--- config.mk ---
export PLATFORM = ihp-sg13g2
export DESIGN_NAME = adder_err_monitor
export DESIGN_NICKNAME = d
export VERILOG_FILES = /design/src/rtl/adder_eval_pkg.sv /design/src/rtl/adder_err_dist.sv /design/src/rtl/adder_err_monitor.sv
export SDC_FILE = /design/constraint.sdc
export NUM_CORES = 1
export LEC_CHECK = 0
export BUFFER_PORTS_ARGS = -buffer_cell sg13g2_buf_2
export CAP_MARGIN = 20
export CORE_MARGIN = 20
export CORE_UTILIZATION = 59
export DETAILED_ROUTE_END_ITERATION = 16
export PLACE_DENSITY_LB_ADDON = 0.3
export SLEW_MARGIN = 20
export SYNTH_ARGS = -nofsm -noshare
export SYNTH_HDL_FRONTEND = slang
export SYNTH_SLANG_ARGS = --single-unit
--- constraint.sdc ---
create_clock -name clk -period 3.3 [get_ports clk]
set_input_delay 0.165 -clock clk [delete_from_list [all_inputs] [get_ports clk]]
set_output_delay 0.165 -clock clk [all_outputs]
set_load 0.05 [all_outputs]
--- src/rtl/adder_eval_pkg.sv ---
// Shared types and helpers for approximate-adder evaluation.
// Width defaults, monitor FSM states, saturating add.
package adder_eval_pkg;

  localparam int W_DEF     = 16;
  localparam int CNT_W_DEF = 32;
  localparam int ACC_W_DEF = 48;

  typedef enum logic [1:0] {
    IDLE,
    RUN,
    DRAIN,
    DONE
  } state_e;

  // a + b clamped to (2**w)-1; operands must already fit in w bits
  function automatic logic [63:0] sat_add(
    input logic [63:0] a,
    input logic [63:0] b,
    input int unsigned w
  );
    logic [64:0] s;
    logic [64:0] lim;
    s   = {1'b0, a} + {1'b0, b};
    lim = (65'd1 << w) - 65'd1;
    if (s > lim) return lim[63:0];
    return s[63:0];
  endfunction

endpackage

--- src/rtl/adder_err_dist.sv ---
// Exact sum, error distance and bit-error mask for one triple.
// Ports: a_i/b_i operands, sum_i approx sum; exact_o, ed_o, mask_o.
module adder_err_dist #(
  parameter int W = 16
) (
  input  logic [W-1:0] a_i,
  input  logic [W-1:0] b_i,
  input  logic [W:0]   sum_i,
  output logic [W:0]   exact_o,
  output logic [W:0]   ed_o,
  output logic [W:0]   mask_o
);

  assign exact_o = {1'b0, a_i} + {1'b0, b_i};

  // |exact - sum| by ordered subtract; never exceeds W+1 bits
  assign ed_o = (exact_o >= sum_i) ? (exact_o - sum_i)
                                   : (sum_i - exact_o);

  assign mask_o = exact_o ^ sum_i;

endmodule

--- src/rtl/adder_err_monitor.sv ---
// Error-statistics monitor for an approximate adder under test.
// Ports: start/clear/num_samples control, in_* triple handshake, stat outputs.
module adder_err_monitor
  import adder_eval_pkg::*;
#(
  parameter int W     = W_DEF,
  parameter int CNT_W = CNT_W_DEF,
  parameter int ACC_W = ACC_W_DEF
) (
  input  logic             clk,
  input  logic             rst_n,
  input  logic             start,
  input  logic             clear,
  input  logic [CNT_W-1:0] num_samples,
  input  logic             in_valid,
  output logic             in_ready,
  input  logic [W-1:0]     in_a,
  input  logic [W-1:0]     in_b,
  input  logic [W:0]       in_sum,
  output logic             busy,
  output logic             done,
  output logic [CNT_W-1:0] sample_cnt,
  output logic [CNT_W-1:0] err_cnt,
  output logic [W:0]       max_ed,
  output logic [ACC_W-1:0] sum_ed,
  output logic [W:0]       bit_err_mask
);

  state_e state_q, state_d;

  logic [CNT_W-1:0] num_q, num_d;
  logic [CNT_W-1:0] cnt_q;

  logic             s1_v_q;
  logic [W-1:0]     s1_a_q, s1_b_q;
  logic [W:0]       s1_s_q;

  logic             s2_v_q;
  logic [W:0]       s2_ed_q, s2_mask_q;

  logic             s3_v_q;
  logic [W:0]       s3_ed_q, s3_mask_q;

  logic [CNT_W-1:0] err_q;
  logic [W:0]       max_q;
  logic [ACC_W-1:0] sum_q;
  logic [W:0]       mask_q;

  logic [W:0]       dist_exact;
  logic [W:0]       dist_ed, dist_mask;

  logic flush;
  logic accept;
  logic last;

  // start/clear both wipe stats and in-flight triples
  assign flush  = clear | start;
  assign accept = in_valid & in_ready & ~flush;
  assign last   = accept & ((cnt_q + CNT_W'(1)) == num_q);

  assign num_d = (num_samples == '0) ? CNT_W'(1)
                                     : num_samples;

  adder_err_dist #(.W(W)) u_dist (
    .a_i    (s1_a_q),
    .b_i    (s1_b_q),
    .sum_i  (s1_s_q),
    .exact_o(dist_exact),
    .ed_o   (dist_ed),
    .mask_o (dist_mask)
  );

  always_comb begin
    state_d = state_q;
    if (clear) begin
      state_d = IDLE;
    end else if (start) begin
      state_d = RUN;
    end else begin
      unique case (state_q)
        RUN:     if (last) state_d = DRAIN;
        // S3 retires on the same edge we move to DONE
        DRAIN:   if (!s1_v_q && !s2_v_q) state_d = DONE;
        default: state_d = state_q;
      endcase
    end
  end

  always_ff @(posedge clk or negedge rst_n) begin
    if (!rst_n) begin
      state_q <= IDLE;
      num_q   <= CNT_W'(1);
    end else begin
      state_q <= state_d;
      if (start && !clear) num_q <= num_d;
    end
  end

  always_ff @(posedge clk or negedge rst_n) begin
    if (!rst_n) begin
      s1_v_q    <= 1'b0;
      s1_a_q    <= '0;
      s1_b_q    <= '0;
      s1_s_q    <= '0;
      s2_v_q    <= 1'b0;
      s2_ed_q   <= '0;
      s2_mask_q <= '0;
      s3_v_q    <= 1'b0;
      s3_ed_q   <= '0;
      s3_mask_q <= '0;
    end else begin
      s1_v_q <= accept;
      s2_v_q <= s1_v_q & ~flush;
      s3_v_q <= s2_v_q & ~flush;
      if (accept) begin
        s1_a_q <= in_a;
        s1_b_q <= in_b;
        s1_s_q <= in_sum;
      end
      s2_ed_q   <= dist_ed;
      s2_mask_q <= dist_mask;
      s3_ed_q   <= s2_ed_q;
      s3_mask_q <= s2_mask_q;
    end
  end

  always_ff @(posedge clk or negedge rst_n) begin
    if (!rst_n) begin
      cnt_q  <= '0;
      err_q  <= '0;
      max_q  <= '0;
      sum_q  <= '0;
      mask_q <= '0;
    end else if (flush) begin
      cnt_q  <= '0;
      err_q  <= '0;
      max_q  <= '0;
      sum_q  <= '0;
      mask_q <= '0;
    end else begin
      if (accept) cnt_q <= cnt_q + CNT_W'(1);
      if (s3_v_q) begin
        if (s3_mask_q != '0)
          err_q <= CNT_W'(sat_add(64'(err_q), 64'd1, CNT_W));
        if (s3_ed_q > max_q) max_q <= s3_ed_q;
        sum_q  <= ACC_W'(sat_add(64'(sum_q),
                                 64'(s3_ed_q), ACC_W));
        mask_q <= mask_q | s3_mask_q;
      end
    end
  end

  assign in_ready     = (state_q == RUN);
  assign busy         = (state_q == RUN) | (state_q == DRAIN);
  assign done         = (state_q == DONE);
  assign sample_cnt   = cnt_q;
  assign err_cnt      = err_q;
  assign max_ed       = max_q;
  assign sum_ed       = sum_q;
  assign bit_err_mask = mask_q;

endmodule

==> flow_summary_export.csv <==
group,metric,value,unit
logic_synthesis,synthCells,2132,
clock_tree,tritoncts,"built",
drt,drc,0,
placement,post-dp-hpwl,49.7,mm
pwr,p_per_area,359,mW/mm^2
drt,wl_per_cell,27.1,microns
timing,slew_headroom,0.787,
setup_path,cp-start-kind,"register",
logic_synthesis,ys_ff_latch,298,
logic_synthesis,synth_ff_type,"dfrbpq_1",
global_routing,grt_usage,0.106,
logic_synthesis,ys_seq_area_frac,0.449,
setup_path,reg2regPathDepth,18,
global_routing,grt_pass1_vias,14800,
setup_path,r2r_slack,0.28,ns
min_path,min_to,"s1_a_q[6]$_DFFE_PN0P_",
placement,dpl-instance-area,0.0335,sq mm
die,rows,61,
clock_tree,root_buffer,"buf_8",
timing,clock.fmax,331,MHz
timing,report.final.hold_viol_count,0,
final_layout,drive_gt1_frac,0.132,
clock_tree,cts_resized,0,
timing,finClkSkew,0.00910,ns
die,die-area,0.0756,sq mm
die,die_y,275,microns
min_path,hp-start,"in_a[6]",
logic_synthesis,synthesis.area,0.0325,sq mm
timing,rsz0062_at_grt,"false",
final_layout,fin_area,0.0359,sq mm
drt,ant_nets,0,
drt,via_count,15200,
die,die_width,275,microns
final_layout,nNetsFinal,2423,
drt,drt-initial-drc-count,891,
clock_tree,clock_sinks,298,
logic_synthesis,synthTopCellsByCount,"dfrbpq_1, nor2_1, buf_1",
timing,hold_slack,0.0261,ns
status,outcome,"completed",
pwr,max-vdd-ir-drop,7.36,mV
setup_path,end_kind,"register",
setup_path,rr_endpoint,"s2_ed_q[6]$_DFF_PN0_",
logic_synthesis,yosys.area.top_type_share,0.449,
timing,tightestPinTransition,0.534,ns
timing,fin_crit,3.02,ns
timing,drv_fanout,0,
setup_path,r2r-start,"s1_b_q[4]$_DFFE_PN0P_",
global_routing,grt_first_pass_wirelength,98.2,mm
clock_tree,ctsHtreeMaxLevel,3,
global_routing,grt_start_max_net_pins,9,
min_path,hold_path.class,"input pin to register",
placement,dp.cells,2267,
clock_tree,clockBufferDepth,3,
logic_synthesis,syn_nets,2218,
timing,slew_viol_final,0,
clock_tree,numCtsBuffers,47,
logic_synthesis,yosysWarnings,1,
logic_synthesis,yosysTopAreaCell,"dfrbpq_1",
final_layout,utilization,0.665,
setup_path,path_class,"register to register",
drt,vias_per_cell,6.50,
logic_synthesis,yosysMostFrequentCell,"dfrbpq_1",
drt,drt_wl_total,63.5,mm
placement,routabilityCongestion,0.576,
logic_synthesis,yosysUniqueCellTypes,39,
final_layout,num_antenna_cells,0,
setup_path,critPathArrivalTime,3.19,ns
final_layout,syn_to_final_growth,10.3,%
min_path,min_path_cells,3,
timing,fin_crit_sh,0.915,
placement,portBuffers,234,
global_routing,overflow,0,
drt,drtPass1Iterations,5,
timing,setup_viol,0,
clock_tree,cts.reportedPaths.clkPinSlew,0.03,ns
setup_path,cp_max_fo,8,
logic_synthesis,synth_area_leaders,"dfrbpq_1, nor2_1, o21ai_1",
die,io_pins,235,
timing,fin_tns_setup,0,ns
setup_path,worst_ep_required_time,3.47,ns
flow_run,cap_violations,0,
pwr,leakagePower,1340,nW
die,start_util,0.603,
logic_synthesis,syn_area_per_cell,15.3,sq um
die,tap_cells,0,
global_routing,antenna_found_initial,0,
clock_tree,insertion_delay,0.31,ns
final_layout,fin_cells,2338,
die,coreArea,0.0540,sq mm
==> registers in the layout, summed over array words and instances (netlist names) <==
register and cells:
sum_ed 48, err_cnt 32, num_q 32, sample_cnt 32
bit_err_mask 17, max_ed 17, s1_s_q 17, s2_mask_q 17
s3_mask_q 17, s1_a_q 16, s1_b_q 16, s2_ed_q 16
s3_ed_q 16, state_q 2, s1_v_q 1, s2_v_q 1
s3_v_q 1
==> placed cells by master (no fill, tap or decap), drive strengths merged <==
master,n
a21oi,172
and4,10
nand4,27
nor2,236
or3,10
inv,98
nand2,161
a21o,28
nand3,69
dlygate4sd3,17
a22oi,23
xnor2,96
mux2,81
a221oi,42
and3,27
nand3b,7
nor3,63
dfrbpq,298
nand2b,50
buf,434
o21ai,176
or2,28
nor2b,28
nor4,44
xor2,50
and2,59
or4,4
==> per-layer routing <==
| layer | share of wire | vias up | GRT usage | wire length (microns) |
|---|---|---|---|---|
| Metal5 | 0.00068 | - | 0 | 43 |
| Metal4 | 0.038 | 4 | 0.00357 | 2410 |
| Metal3 | 0.43 | 438 | 0.165 | 27600 |
| Metal2 | 0.53 | 6945 | 0.267 | 33500 |
| Metal1 | - | 7809 | - | - |
==> per-stage QoR <==
stage               setup WS (ns)  total power, W
global route               0.0193          0.0135
global placement            0.354         0.00967
floorplan                   0.604         0.00930
detailed placement          0.242         0.00980
CTS                         0.215          0.0129
finish                      0.279          0.0129
==> logic make-up after synthesis <==
group	after synthesis	share of synthesized area
buffers and inverters	343	0.0843
and+or+nand+nor	823	0.222
DFF	298	0.449
xor gates and xnor gates	146	0.0651
muxes	81	0.0452
AOI/OAI and AO/OA	441	0.135
==> power by group <==
part,internal [W],switching [W],total [W]
logic,0.00154,0.00210,0.00365
clock network,0.00200,0.00104,0.00304
registers,0.00583,0.000362,0.00619
==> worst max-delay path by stage <==
stage / end / slack, ns / from
floorplan: s2_ed_q[15]$_DFF_PN0_ / 0.60 / s1_b_q[5]$_DFFE_PN0P_
global placement: s2_ed_q[2]$_DFF_PN0_ / 0.35 / s1_a_q[1]$_DFFE_PN0P_
detailed placement: s2_ed_q[2]$_DFF_PN0_ / 0.24 / s1_a_q[0]$_DFFE_PN0P_
CTS: s2_ed_q[6]$_DFF_PN0_ / 0.22 / s1_a_q[0]$_DFFE_PN0P_
global route: s2_ed_q[6]$_DFF_PN0_ / 0.02 / s1_b_q[4]$_DFFE_PN0P_
finish: s2_ed_q[6]$_DFF_PN0_ / 0.28 / s1_b_q[4]$_DFFE_PN0P_
==> final cells by class <==
cell class / count / area [sq um]
clock buffer: 50 / 2070
fill: 2657 / 18100
inverter: 98 / 533
multi-input combinational: 1491 / 15200
sequential: 298 / 14600
timing repair buffer: 401 / 3490
==> repair_timing <==
item / 4_1_cts / 5_1_grt
hold endpoints to repair: 14 / 3
endpoints found under the setup margin: 0 / 5
hold buffers: 14 / 3
setup buffers: 0 / 4
==> critical path, cell delays in order (launching register included) <==
cell and delay [ns]:
dfrbpq_1 0.22, buf_1 0.11, a221oi_1 0.23, and2_1 0.14, a22oi_1 0.06, a221oi_1 0.25, xnor2_1 0.32, inv_1 0.12
a221oi_1 0.26, a22oi_1 0.15, nor2_1 0.09, o21ai_1 0.10, o21ai_1 0.10, and2_2 0.17, buf_1 0.17, buf_1 0.14
nor2_1 0.05, a21oi_1 0.09, xnor2_1 0.11
No activity file was read; power rests on OpenSTA's default activity.
